<file path="src/rtl/rc4_decrypt.sv">
// rc4_decrypt: RC4 keystream generator (PRGA) over S-RAM. XORs each keystream
// byte with the encrypted-message ROM, writes plaintext to the decrypted RAM and
// judges the candidate key (every byte must be a lowercase letter or a space).
//
// Ports:
//   clk, reset_n          clock, asynchronous active-low reset
//   start                 begin a run (sampled only in IDLE)
//   s_q / s_address /
//   s_data / s_wren       S-RAM read data, address, write data, write enable
//   rom_q / rom_address   encrypted-message ROM read data and address (= k)
//   dec_address /
//   dec_data / dec_wren   decrypted-message RAM write port
//   finish                one-cycle pulse when the run completes
//   key_valid             verdict of the last run, held until the next start
module rc4_decrypt #(
  parameter int unsigned MSG_LEN = 32
) (
  input  logic       clk,
  input  logic       reset_n,
  input  logic       start,
  input  logic [7:0] s_q,
  output logic [7:0] s_address,
  output logic [7:0] s_data,
  output logic       s_wren,
  input  logic [7:0] rom_q,
  output logic [7:0] rom_address,
  output logic [7:0] dec_address,
  output logic [7:0] dec_data,
  output logic       dec_wren,
  output logic       finish,
  output logic       key_valid
);

  localparam int unsigned BYTE_W = 8;
  localparam logic [BYTE_W-1:0] LAST_K = BYTE_W'(MSG_LEN - 1);

  typedef enum logic [3:0] {
    IDLE,
    INC_I,
    WAIT_SI,
    READ_SI,
    WAIT_SJ,
    READ_SJ,
    WRITE_I,
    WRITE_J,
    ADDR_F,
    WAIT_F,
    READ_F,
    WRITE_DEC,
    NEXT,
    DONE
  } state_t;

  state_t state;

  logic [BYTE_W-1:0] i, j, k;
  logic [BYTE_W-1:0] si, sj, f, enc;

  // Accepted plaintext alphabet: 'a'..'z' and space.
  function automatic logic is_text(input logic [BYTE_W-1:0] b);
    return (b == 8'h20) || ((b >= 8'h61) && (b <= 8'h7A));
  endfunction

  // PRGA sequencer. Memory reads have one cycle of latency after the address
  // register updates, hence the WAIT states. Write address/data are loaded on
  // the edge entering the write state so they are stable while wren is high.
  always_ff @(posedge clk or negedge reset_n) begin
    if (!reset_n) begin
      state       <= IDLE;
      i           <= '0;
      j           <= '0;
      k           <= '0;
      si          <= '0;
      sj          <= '0;
      f           <= '0;
      enc         <= '0;
      s_address   <= '0;
      s_data      <= '0;
      s_wren      <= 1'b0;
      rom_address <= '0;
      dec_address <= '0;
      dec_data    <= '0;
      dec_wren    <= 1'b0;
      finish      <= 1'b0;
      key_valid   <= 1'b0;
    end else begin
      case (state)
        IDLE: begin
          if (start) begin
            i         <= '0;
            j         <= '0;
            k         <= '0;
            key_valid <= 1'b1;
            state     <= INC_I;
          end
        end

        INC_I: begin
          i           <= i + 8'd1;
          s_address   <= i + 8'd1;
          rom_address <= k;
          state       <= WAIT_SI;
        end

        WAIT_SI: state <= READ_SI;

        READ_SI: begin
          si        <= s_q;
          j         <= j + s_q;
          s_address <= j + s_q;
          state     <= WAIT_SJ;
        end

        WAIT_SJ: state <= READ_SJ;

        // Capture S[j] and set up the first swap write S[i] = S[j].
        READ_SJ: begin
          sj        <= s_q;
          enc       <= rom_q;
          s_address <= i;
          s_data    <= s_q;
          s_wren    <= 1'b1;
          state     <= WRITE_I;
        end

        // Second swap write S[j] = old S[i]; when i == j it rewrites the same value.
        WRITE_I: begin
          s_address <= j;
          s_data    <= si;
          s_wren    <= 1'b1;
          state     <= WRITE_J;
        end

        WRITE_J: begin
          s_wren <= 1'b0;
          state  <= ADDR_F;
        end

        ADDR_F: begin
          s_address <= si + sj;
          state     <= WAIT_F;
        end

        WAIT_F: state <= READ_F;

        READ_F: begin
          f           <= s_q;
          dec_address <= k;
          dec_data    <= s_q ^ enc;
          dec_wren    <= 1'b1;
          state       <= WRITE_DEC;
        end

        // Plaintext byte is written this cycle; a bad byte aborts the run.
        WRITE_DEC: begin
          dec_wren <= 1'b0;
          if (!is_text(f ^ enc)) begin
            key_valid <= 1'b0;
            finish    <= 1'b1;
            state     <= DONE;
          end else begin
            state <= NEXT;
          end
        end

        NEXT: begin
          if (k == LAST_K) begin
            finish <= 1'b1;
            state  <= DONE;
          end else begin
            k     <= k + 8'd1;
            state <= INC_I;
          end
        end

        // Return all memory-side outputs to zero; key_valid is held.
        DONE: begin
          finish      <= 1'b0;
          s_address   <= '0;
          s_data      <= '0;
          s_wren      <= 1'b0;
          rom_address <= '0;
          dec_address <= '0;
          dec_data    <= '0;
          dec_wren    <= 1'b0;
          state       <= IDLE;
        end

        default: state <= IDLE;
      endcase
    end
  end

endmodule

</file>
<file path="config.mk">
export PLATFORM = ihp-sg13g2
export DESIGN_NAME = rc4_decrypt
export DESIGN_NICKNAME = d
export VERILOG_FILES = /design/src/rtl/rc4_decrypt.sv
export SDC_FILE = /design/constraint.sdc
export NUM_CORES = 1
export LEC_CHECK = 0
export ABC_AREA = 1
export BUFFER_PORTS_ARGS = -buffer_cell sg13g2_buf_1
export CAP_MARGIN = 20
export CORE_ASPECT_RATIO = 0.7
export CORE_MARGIN = 24
export CORE_UTILIZATION = 63
export DETAILED_ROUTE_END_ITERATION = 16
export PLACE_DENSITY = 0.88
export REMOVE_ABC_BUFFERS = 1
export SYNTH_ARGS = -nofsm -noshare
export SYNTH_HDL_FRONTEND = slang
export SYNTH_SLANG_ARGS = --single-unit
export TNS_END_PERCENT = 5
</file>
<file path="constraint.sdc">
create_clock -name clk -period 2.1 [get_ports clk]
set_clock_uncertainty 0.1 [all_clocks]
set_input_delay 0.525 -clock clk [delete_from_list [all_inputs] [get_ports clk]]
set_output_delay 0.525 -clock clk [all_outputs]
set_load 0.05 [all_outputs]
</file>
<file path="ihp-sg13g2_excerpts/config.mk">
# From ihp-sg13g2/config.mk (excerpt)
# The design's config.mk overrides what is set with ?=.
export DONT_USE_CELLS += \
sg13g2_lgcp_1 \
sg13g2_sighold \
sg13g2_slgcp_1 \
sg13g2_dfrbp_2
export IO_PLACER_V ?= Metal2
export IO_PLACER_H ?= Metal3
export MIN_ROUTING_LAYER    ?= Metal2
export MAX_ROUTING_LAYER    ?= Metal5
</file>
<file path="ihp-sg13g2_excerpts/tech.lef">
# From ihp-sg13g2/lef/sg13g2_tech.lef (excerpt)
LAYER Metal2
  TYPE ROUTING ;
  DIRECTION VERTICAL ;
  PITCH 0.48 ;
  WIDTH 0.20 ;
END Metal2
LAYER Metal3
  TYPE ROUTING ;
  DIRECTION HORIZONTAL ;
  PITCH 0.42 ;
  WIDTH 0.20 ;
END Metal3
LAYER Metal4
  TYPE ROUTING ;
  DIRECTION VERTICAL ;
  PITCH 0.48 ;
  WIDTH 0.20 ;
END Metal4
LAYER Metal5
  TYPE ROUTING ;
  DIRECTION HORIZONTAL ;
  PITCH 0.42 ;
  WIDTH 0.20 ;
END Metal5
# From ihp-sg13g2/lef/sg13g2_stdcell.lef (excerpt)
SITE CoreSite
  CLASS CORE ;
  SIZE 0.48 BY 3.78 ;
END CoreSite
</file>
<file path="ihp-sg13g2_excerpts/setRC.tcl">
# From ihp-sg13g2/setRC.tcl (excerpt)
# kohm/um and pF/um, for estimates until the routed wires are extracted.
set_layer_rc -layer Metal2 -resistance 2.53519E-03 -capacitance 1.69121E-04
set_layer_rc -layer Metal3 -resistance 1.54329E-03 -capacitance 1.82832E-04
set_layer_rc -layer Metal4 -resistance 6.31424E-04 -capacitance 1.66454E-04
set_layer_rc -layer Metal5 -resistance 6.84051E-04 -capacitance 8.57431E-05
set_wire_rc -signal -resistance 2.07259E-03 -capacitance 1.73072E-04
set_wire_rc -clock -resistance 2.48603E-03 -capacitance 1.44812E-04
</file>
<file path="ihp-sg13g2_excerpts/cells.lib">
/* An excerpt, not the whole library; the values are those that the flow read. Cells: for some kinds
   of gate, the type with the most total area after synthesis of run 1. Some cells of the worst
   setup path after layout of run 1 are included. Some of that path's arcs have their delay table,
   with only the index points near the path's slews and loads. Further tables are examples, with
   their first few index points only. Everything else is left out. */
/* ihp-sg13g2/lib/sg13g2_stdcell_typ_1p20V_25C.lib */
library (sg13g2_stdcell_typ_1p20V_25C) {
  delay_model : table_lookup;
  capacitive_load_unit (1,pf);
  leakage_power_unit : "1pW";
  time_unit : "1ns";
  voltage_unit : "1V";
  nom_temperature : 25;
  nom_voltage : 1.2;
  operating_conditions (sg13g2_stdcell_typ_1p20V_25C) {
    process : 1;
    temperature : 25;
    voltage : 1.2;
  }
  power_lut_template (POWER_7x7ds1) {
    variable_1 : input_transition_time;
    variable_2 : total_output_net_capacitance;
  }
  lu_table_template (TIMING_DELAY_7x7ds1) {
    variable_1 : input_net_transition;
    variable_2 : total_output_net_capacitance;
  }
  power_lut_template (passive_POWER_7x1ds1) {
    variable_1 : input_transition_time;
  }
  cell (sg13g2_buf_1) {
    area : 7.2576;
    pin (X) {
      direction : "output";
      function : "A";
      timing () {
        related_pin : "A";
        timing_sense : positive_unate;
        timing_type : combinational;
        cell_fall (TIMING_DELAY_7x7ds1) {
          index_1 ("0.0966, 0.174, 0.3294");
          index_2 ("0.0234, 0.039");
          values ( \
            "0.142136, 0.177085", \
            "0.163464, 0.198522", \
            "0.194589, 0.229552" \
          );
        }
      }
    }
    pin (A) {
      direction : "input";
      capacitance : 0.00226339;
    }
  }
  cell (sg13g2_dfrbpq_1) {
    area : 48.9888;
    cell_leakage_power : 510.516;
    pin (Q) {
      direction : "output";
      function : "IQ";
      timing () {
        related_pin : "CLK";
        timing_sense : non_unate;
        timing_type : rising_edge;
        cell_rise (TIMING_DELAY_7x7ds1) {
          index_1 ("0.0186, 0.0966, 0.174");
          index_2 ("0.001, 0.0234, 0.039");
          values ( \
            "0.156312, 0.221556, 0.264872", \
            "0.193883, 0.259702, 0.303134", \
            "0.219552, 0.28525, 0.328671" \
          );
        }
      }
    }
    pin (CLK) {
      direction : "input";
      capacitance : 0.00276968;
      internal_power () {
        rise_power (passive_POWER_7x1ds1) {
          index_1 ("0.0186, 0.0966, 0.174");
          values ( \
            "0.0110468, 0.0106605, 0.0106869" \
          );
        }
      }
    }
    pin (D) {
      direction : "input";
      capacitance : 0.00141962;
    }
    pin (RESET_B) {
      direction : "input";
      capacitance : 0.00508666;
    }
    ff (IQ,IQN) {
      clear : "RESET_B'";
      clocked_on : "CLK";
      next_state : "D";
    }
  }
  cell (sg13g2_inv_2) {
    area : 7.2576;
    pin (Y) {
      direction : "output";
      function : "!(A)";
      timing () {
        related_pin : "A";
        timing_sense : negative_unate;
        timing_type : combinational;
        cell_fall (TIMING_DELAY_7x7ds1) {
          index_1 ("0.0186, 0.0966, 0.174");
          index_2 ("0.001, 0.0468");
          values ( \
            "0.0173028, 0.0716669", \
            "0.0342181, 0.117249", \
            "0.0429622, 0.15119" \
          );
        }
      }
    }
    pin (A) {
      direction : "input";
      capacitance : 0.00567488;
    }
  }
  cell (sg13g2_nand2_1) {
    area : 7.2576;
    cell_leakage_power : 81.2456;
    pin (Y) {
      direction : "output";
      function : "!(A*B)";
      internal_power () {
        related_pin : "B";
        rise_power (POWER_7x7ds1) {
          index_1 ("0.0186, 0.0966");
          index_2 ("0.001, 0.0234, 0.039");
          values ( \
            "0.00191815, 0.00206323, 0.00203896", \
            "0.00176814, 0.00192937, 0.00193448" \
          );
        }
      }
    }
    pin (A) {
      direction : "input";
      capacitance : 0.00288593;
    }
    pin (B) {
      direction : "input";
      capacitance : 0.00297812;
    }
  }
  cell (sg13g2_nor2_1) {
    area : 7.2576;
    pin (Y) {
      direction : "output";
      function : "!(A+B)";
      timing () {
        related_pin : "B";
        timing_sense : negative_unate;
        timing_type : combinational;
        cell_rise (TIMING_DELAY_7x7ds1) {
          index_1 ("0.0186, 0.0966, 0.174");
          index_2 ("0.001, 0.0234");
          values ( \
            "0.0354437, 0.167884", \
            "0.0583183, 0.203188", \
            "0.0706742, 0.236449" \
          );
        }
      }
    }
    pin (A) {
      direction : "input";
      capacitance : 0.00304068;
    }
    pin (B) {
      direction : "input";
      capacitance : 0.00291906;
    }
  }
  cell (sg13g2_nor3_1) {
    area : 9.072;
    pin (Y) {
      direction : "output";
      function : "!(A+B+C)";
      timing () {
        related_pin : "B";
        timing_sense : negative_unate;
        timing_type : combinational;
        cell_rise (TIMING_DELAY_7x7ds1) {
          index_1 ("0.0186, 0.0966");
          index_2 ("0.001, 0.0234, 0.039");
          values ( \
            "0.0713288, 0.270165, 0.406929", \
            "0.0964829, 0.298894, 0.436026" \
          );
        }
      }
    }
    pin (A) {
      direction : "input";
      capacitance : 0.00301098;
    }
    pin (B) {
      direction : "input";
      capacitance : 0.00302226;
    }
    pin (C) {
      direction : "input";
      capacitance : 0.00289876;
    }
  }
  cell (sg13g2_o21ai_1) {
    area : 9.072;
    cell_leakage_power : 126.64;
    pin (Y) {
      direction : "output";
      function : "!((A1+A2)*B1)";
      timing () {
        related_pin : "A2";
        timing_sense : negative_unate;
        timing_type : combinational;
        cell_rise (TIMING_DELAY_7x7ds1) {
          index_1 ("0.0966, 0.174");
          index_2 ("0.001, 0.0234");
          values ( \
            "0.0878974, 0.251992", \
            "0.108542, 0.286795" \
          );
        }
      }
    }
    pin (A1) {
      direction : "input";
      capacitance : 0.00337155;
    }
    pin (A2) {
      direction : "input";
      capacitance : 0.0033406;
    }
    pin (B1) {
      direction : "input";
      capacitance : 0.00320963;
    }
  }
}
</file>
# The excerpt's cells in the synthesized netlist of run 1
# synth_cells_by_type
lib_cell	count	area_um2
dfrbpq_1	104	5094.8
nand2_1	104	754.8
o21ai_1	75	680.4
nor2_1	47	341.1
inv_2	9	65.3
buf_1	7	50.8
nor3_1	4	36.3
types not in the excerpt (25)	228	2298.1
total	578	9321.6

# Worst setup path after layout of run 1, arc by arc
# Extracted parasitics: loads include the wires, and delays are computed at the effective capacitance, not at the whole load.
# layout_launch
path_type	reg2reg
launch_clock_arrival_ns	0.2947
# layout_path_arcs
lib_cell	arc	edges	input_wire_delay_ns	input_slew_ns	load_pF	arc_delay_ns
dfrbpq_1	CLK -> Q	rise -> rise	0.0000	0.0296	0.0152	0.2027
inv_2	A -> Y	rise -> fall	0.0004	0.0700	0.0259	0.0680
nor3_1	B -> Y	fall -> rise	0.0002	0.0547	0.0082	0.1474
inv_1	A -> Y	rise -> fall	0.0001	0.1401	0.0184	0.1164
nor2_1	B -> Y	fall -> rise	0.0002	0.0912	0.0098	0.1129
inv_1	A -> Y	rise -> fall	0.0001	0.1047	0.0094	0.0709
nor2_1	B -> Y	fall -> rise	0.0001	0.0499	0.0038	0.0620
inv_1	A -> Y	rise -> fall	0.0000	0.0545	0.0241	0.0944
nor4_2	D -> Y	fall -> rise	0.0004	0.0824	0.0182	0.1870
nor2_1	B -> Y	rise -> fall	0.0001	0.2078	0.0171	0.1347
buf_1	A -> X	fall -> fall	0.0001	0.1019	0.0376	0.1749
o21ai_1	A2 -> Y	fall -> rise	0.0007	0.1221	0.0048	0.1237
# layout_capture
t_arrival_ns	1.7924
required_time_ns	2.1577
path_slack_ns	0.3653

==> flow_summary.toml, run 1 <==
[run_status]
status = "finished, violations left"
violations = "max-fanout violations"

[cts]
clkSinkCount = 104
htreeDepth = 4
cts_setup_buffers = 0
clk_latency_ps = 300
clk_pin_slew_ps = 30
cts_inserted_buffers = 17
ctsHoldBuffers = 0
cts_resized = 0
cts-root-buf = "buf_8"
cts_buffer_depth = 2
cts_tree = "built"

[timing]
tightest_slew_ps = 474
hold_viol = 0
drv_fanout = 1
fmax_mhz = 576
rsz0062_at_grt = "no"
slew_headroom = 0.811
finalSetupViolations = 0
setup_tns_ps = 0
fin_crit_sh = 0.826
min_period_ps = 1730
slew_viol_final = 0

[die]
dieHeight_um = 150
taps = 0
num_rows = 26
die_w_um = 193
core_area_um2 = 14200
start_util = 0.654
die-area_um2 = 29000
pin_count = 63

[yosys]
synthTopCellsByCount = "dfrbpq_1, nand2_1, o21ai_1, inv_1, nor2_1"
synth_comb_area_leader = "simple AND/OR/NAND/NOR gates"
ys_top_cells_by_area = "dfrbpq_1, nand2_1, o21ai_1"
synth.largest_area_cell = "dfrbpq_1"
synth-seq-cells = 104
synthFlopType = "dfrbpq_1"
netlist_instances = 578
yosys.area_share.simple = 0.194
yosysSeqAreaShare = 0.547
syn_area_per_cell_um2 = 16.1
muxShareOfSynthArea = 0.0175
yosysWarningCount = 1
synth_top_cell_area_share = 0.547
synthXorXnorAreaFrac = 0.0545
synth_compound_area_frac = 0.134
netlist_area_um2 = 9320
synthDistinctLibCells = 32

[run]
drv_cap = 0

[global_routing]
grt_pass1_wl_mm = 30.7
grt_max_degree = 17
grt_usage = 0.0942
antenna_found_initial = 0
grt_overflow = 0
grt_pass1_vias = 4491

[placed_design]
hpwl_mm = 14.7
gp_congestion = 0.497
port_buffers = 62
dp_cells = 670

[detailed_routing]
wl_mm = 19.5
drt_iter0_markers = 462
drtPass1Iterations = 5
post_drt_wl_per_cell_um = 28.0
viasPerCell = 6.45
num_vias = 4485
drc_errors = 0
drtAntennaViolNets = 0

[setup_path]
path_class = "flip-flop to flip-flop"
crit_required_ps = 2160
end_kind = "flip-flop"
cp-start-kind = "flip-flop"
cp_max_fo = 8
crit_arrival_ps = 1790

[pwr]
irDropWorstVdd_uv = 7220
power_density_nw_per_um2 = 844
p_leak_nw = 292

[layout]
final_nets = 708
stdcell_count = 695
antenna_cells = 0
area_growth_pct = 15.3
drive_gt1_frac = 0.0791

[hold_path]
min_path_type = "flip-flop to flip-flop"
==> power breakdown <==
part | internal, mW | total, mW | switching [mW]
sequential | 3.92 | 4.34 | 0.416
combinational | 0.928 | 3.00 | 2.07
clock | 1.15 | 1.73 | 0.577
total | 6.00 | 9.07 | 3.07
==> metrics by stage <==
| stage | hold WS [ps] | instance area, um2 | setup WS (ps) | power [mW] | utilization |
|---|---|---|---|---|---|
| 6_report | 191 | 10800 | 365 | 9.07 | 0.755 |
| 5_1_grt | 202 | 10800 | 238 | 9.54 | 0.755 |
| 4_1_cts | 189 | 10800 | 457 | 9.08 | 0.755 |
| 3_5_place_dp | 180 | 9960 | 168 | 7.28 | 0.699 |
| 3_3_place_gp | 178 | 9960 | 270 | 7.14 | 0.699 |
| 2_1_floorplan | 176 | 9190 | 468 | 6.38 | - |
==> worst max-delay path, stage by stage, from the launching register on <==
cell	delay, ps
dfrbpq_1	200
inv_2	70
nor3_1	150
inv_1	120
nor2_1	110
inv_1	70
nor2_1	60
inv_1	90
nor4_2	190
nor2_1	130
buf_1	170
o21ai_1	120
==> flip-flops by register name, summed over array words and instances, names as in the netlist <==
signal / flops
dec_address: 8
dec_data: 8
enc: 8
f: 8
i: 8
j: 8
k: 8
rom_address: 8
s_address: 8
s_data: 8
si: 8
sj: 8
state: 4
dec_wren: 1
finish: 1
key_valid: 1
s_wren: 1
==> cells in the final DEF (no fill, tap or decap) <==
master / n
buf_16: 16
dfrbpq_1: 104
or2_1: 1
nor2b_2: 1
nand2_2: 19
inv_2: 9
nor3_2: 1
nor2_1: 47
a22oi_1: 20
xnor2_1: 24
nor4_1: 1
a21oi_1: 34
nor3_1: 4
inv_1: 62
and2_1: 2
xor2_1: 11
and3_1: 1
a21o_1: 2
buf_1: 106
nor2_2: 5
nand3_1: 15
mux2_1: 9
nand2_1: 104
nand2b_1: 2
buf_8: 1
nor4_2: 1
inv_4: 1
a21oi_2: 1
o21ai_1: 75
nand4_1: 6
nor2b_1: 10
==> layout make-up <==
class / instances / area [um2]
flip-flops and latches: 104 / 5090
multi-input cells: 396 / 3720
fillers: 600 / 3500
repair buffers: 106 / 769
clock buffers: 17 / 749
inverters: 64 / 370
clock inverters: 8 / 43.5
==> path summary, 6_finish.rpt <==
check | start | to | slack [ps] | cells after the start
setup / recovery | k[1] | k[3] | 370 | 11
hold / removal | rom_address[5] | rom_address[5] | 190 | 2
setup reg to reg | k[1] | k[3] | 370 | 11
hold reg to reg | rom_address[5] | rom_address[5] | 190 | 2
max in group asynchronous | reset_n | dec_address[1] | 900 | 3
min in group asynchronous | reset_n | j[0] | 440 | 1
==> kinds of logic (layout without fill, tap and decap cells) <==
logic type,after synthesis,count (layout)
AOI/OAI and AO/OA,132,132
DFF,104,104
xor gates and xnor gates,35,35
muxes,9,9
and+or+nand+nor,220,220
buffers and inverters,78,195
==> layer usage <==
layer   global-route usage  up-vias  wire (um)
Metal5                   0        -         25
Metal4             0.00298        2        963
Metal3               0.153      182       8850
Metal2               0.230     2094       9630
Metal1                   -     2207          -
(Power assumes the default switching activity.)
==> inputs of run 2 (changes only) <==
--- a/config.mk
+++ b/config.mk
@@ -5,14 +5,14 @@
 export SDC_FILE = /design/constraint.sdc
 export NUM_CORES = 1
 export LEC_CHECK = 0
-export ABC_AREA = 1
+export ABC_AREA = 0
 export BUFFER_PORTS_ARGS = -buffer_cell sg13g2_buf_1
 export CAP_MARGIN = 20
 export CORE_ASPECT_RATIO = 0.7
 export CORE_MARGIN = 24
-export CORE_UTILIZATION = 63
+export CORE_UTILIZATION = 59
 export DETAILED_ROUTE_END_ITERATION = 16
-export PLACE_DENSITY = 0.88
+export PLACE_DENSITY = 0.82
 export REMOVE_ABC_BUFFERS = 1
 export SYNTH_ARGS = -nofsm -noshare
 export SYNTH_HDL_FRONTEND = slang
==> constraint.sdc (replaced) <==
create_clock -name clk -period 1.7 [get_ports clk]
set_clock_uncertainty 0.1 [all_clocks]
set_input_delay 0.425 -clock clk [delete_from_list [all_inputs] [get_ports clk]]
set_output_delay 0.425 -clock clk [all_outputs]
set_load 0.05 [all_outputs]
==> flow_summary.toml, run 2 <==
[yosys]
ys_top_cells_by_area = "dfrbpq_1, o21ai_1, nand2_1"
yosysSeqAreaShare = 0.491
muxShareOfSynthArea = 0.0512
syn_area_per_cell_um2 = 16.4
synth_comb_area_leader = "simple AND/OR/NAND/NOR gates"
synth_compound_area_frac = 0.158
netlist_instances = 632
synthDistinctLibCells = 35
netlist_area_um2 = 10400
yosys.area_share.simple = 0.162
synth-seq-cells = 104
yosysMostFrequentCell = "dfrbpq_1"
synthXorXnorAreaFrac = 0.0643
yosysWarningCount = 1
synthFlopType = "dfrbpq_1"
synthTopCellsByCount = "dfrbpq_1, o21ai_1, nand2_1, nor2_1, inv_1"
synth_top_cell_area_share = 0.491
synth.largest_area_cell = "dfrbpq_1"

[detailed_routing]
wl_mm = 21.8
viasPerCell = 6.64
drc_errors = 0
drt_iter0_markers = 379
drtAntennaViolNets = 0
post_drt_wl_per_cell_um = 29.2
drtPass1Iterations = 5
num_vias = 4959

[setup_path]
path_buf_inv = 0
cp_slowest_cell = "dfrbpq_1"
r2r-end = "s_address[7]"
crit_path_max_incr_delay_ps = 270
cp_cell_sequence = "and4_1 -> and3_1 -> nand2_1 -> xor2_1 -> nand2_1 -> a221oi_1 -> a22oi_1"
end_kind = "flip-flop"
cp_common_cell = "nand2_1"
crit_required_ps = 1770
crit_arrival_ps = 1640
r2r_slack_ps = 130
cp_max_fo = 6
cp_top_family = "simple AND/OR/NAND/NOR gates"
path_class = "flip-flop to flip-flop"
cp-start-kind = "flip-flop"
r2r_cells = 7
rr_startpoint = "i[2]"

[placed_design]
gp_congestion = 0.495
port_buffers = 62
dp_cells = 722
hpwl_mm = 17.1

[layout]
final_nets = 760
area_growth_pct = 13.4
final_core_util = 0.702
antenna_cells = 0
stdcell_count = 747
drive_gt1_frac = 0.0643
final_cell_mix = "buf_1, dfrbpq_1, o21ai_1"
final_common_cell = "buf_1"

[cts]
cts_inserted_buffers = 17
cts_buffer_depth = 2
cts-root-buf = "buf_8"
cts_setup_buffers = 0
clk_latency_ps = 300
cts_tree = "built"
htreeDepth = 4
clk_pin_slew_ps = 30
clkSinkCount = 104

[global_routing]
grt_pass1_wl_mm = 34.0
antenna_found_initial = 0
grt_usage = 0.0891
grt_pass1_vias = 5056
grt_max_degree = 17
grt_overflow = 0

[timing]
min_period_ps = 1570
hold_viol = 0
slew_viol_final = 0
tightest_slew_ps = 509
finalSetupViolations = 0
drv_fanout = 1
fin_crit_sh = 0.923
slew_headroom = 0.797
fmax_mhz = 637
rsz0062_at_grt = "no"

[pwr]
power_density_nw_per_um2 = 980
irDropWorstVdd_uv = 13200
p_leak_nw = 390
power_mw = 11.5

[run_status]
violations = "max-fanout violations"
status = "finished, violations left"

[die]
die_w_um = 207
core_area_um2 = 16800
start_util = 0.619
dieHeight_um = 159
taps = 0
num_rows = 28
die-area_um2 = 32800
pin_count = 63

[hold_path]
min_path_type = "flip-flop to flip-flop"
hold_depth = 2
hp-start = "s_data[4]"
whs_endpoint = "s_data[4]"

[run]
drv_cap = 0
[run 2: how the worst max path moves through the flow]
stage | startpoint | end | cells past startpoint
3_3_place_gp | s_q[4] | s_address[7] | 9
5_1_grt | state[0] | s_address[4] | 7
2_1_floorplan | state[1] | s_address[4] | 7
6_report | i[2] | s_address[7] | 7
4_1_cts | state[0] | s_address[1] | 7
3_5_place_dp | s_q[4] | s_address[7] | 9
[run 2: repair_timing]
item                                    CTS  global route
resized for setup                         0             2
endpoints found under the setup margin    0             3
hold buffers                              0             0
[run 2: worst register-to-register path, stage by stage, from the launching register on]
cell and delay (ps):
dfrbpq_1 270, and4_1 210, and3_1 200, nand2_1 130
xor2_1 100, nand2_1 90, a221oi_1 220, a22oi_1 110
[run 2: cell type report]
class	instances	area (um2)
timing repair buffer	143	1130
sequential	104	5090
fill	763	4990
clock buffer	17	749
inverter	40	218
multi-input combinational	435	4530
clock inverter	8	43.5
[run 2: logic make-up after synthesis]
kind of cell / after synthesis
XOR/XNOR: 46
multiplexers: 29
buffers and inverters: 93
AO/OA/AOI/OAI: 159
flip-flops: 104
AND/OR/NAND/NOR: 201
[run 2: through the flow]
| step | TNS (ps) | setup WS, ps | hold WS (ps) | cell area [um2] |
|---|---|---|---|---|
| floorplan | -44.6 | -30.6 | 170 | 9840 |
| global placement | 0 | 25.8 | 171 | 11000 |
| detailed placement | -23.9 | -20.8 | 176 | 11000 |
| CTS | 0 | 117 | 184 | 11800 |
| global route | 0 | 31.2 | 195 | 11800 |
| finish | 0 | 130 | 184 | 11800 |
[run 2: metal layers]
metal	up-vias	global-route usage	routed length, um
Metal3	157	0.154	10400
Metal5	-	0	48
Metal1	2461	-	-
Metal4	6	0.00290	733
Metal2	2335	0.203	10700
[run 2: report_power, final]
part | internal (mW) | switching (mW) | total (mW)
clock network | 1.42 | 0.721 | 2.14
logic | 1.57 | 2.66 | 4.22
registers | 4.62 | 0.549 | 5.17
total | 7.61 | 3.93 | 11.5
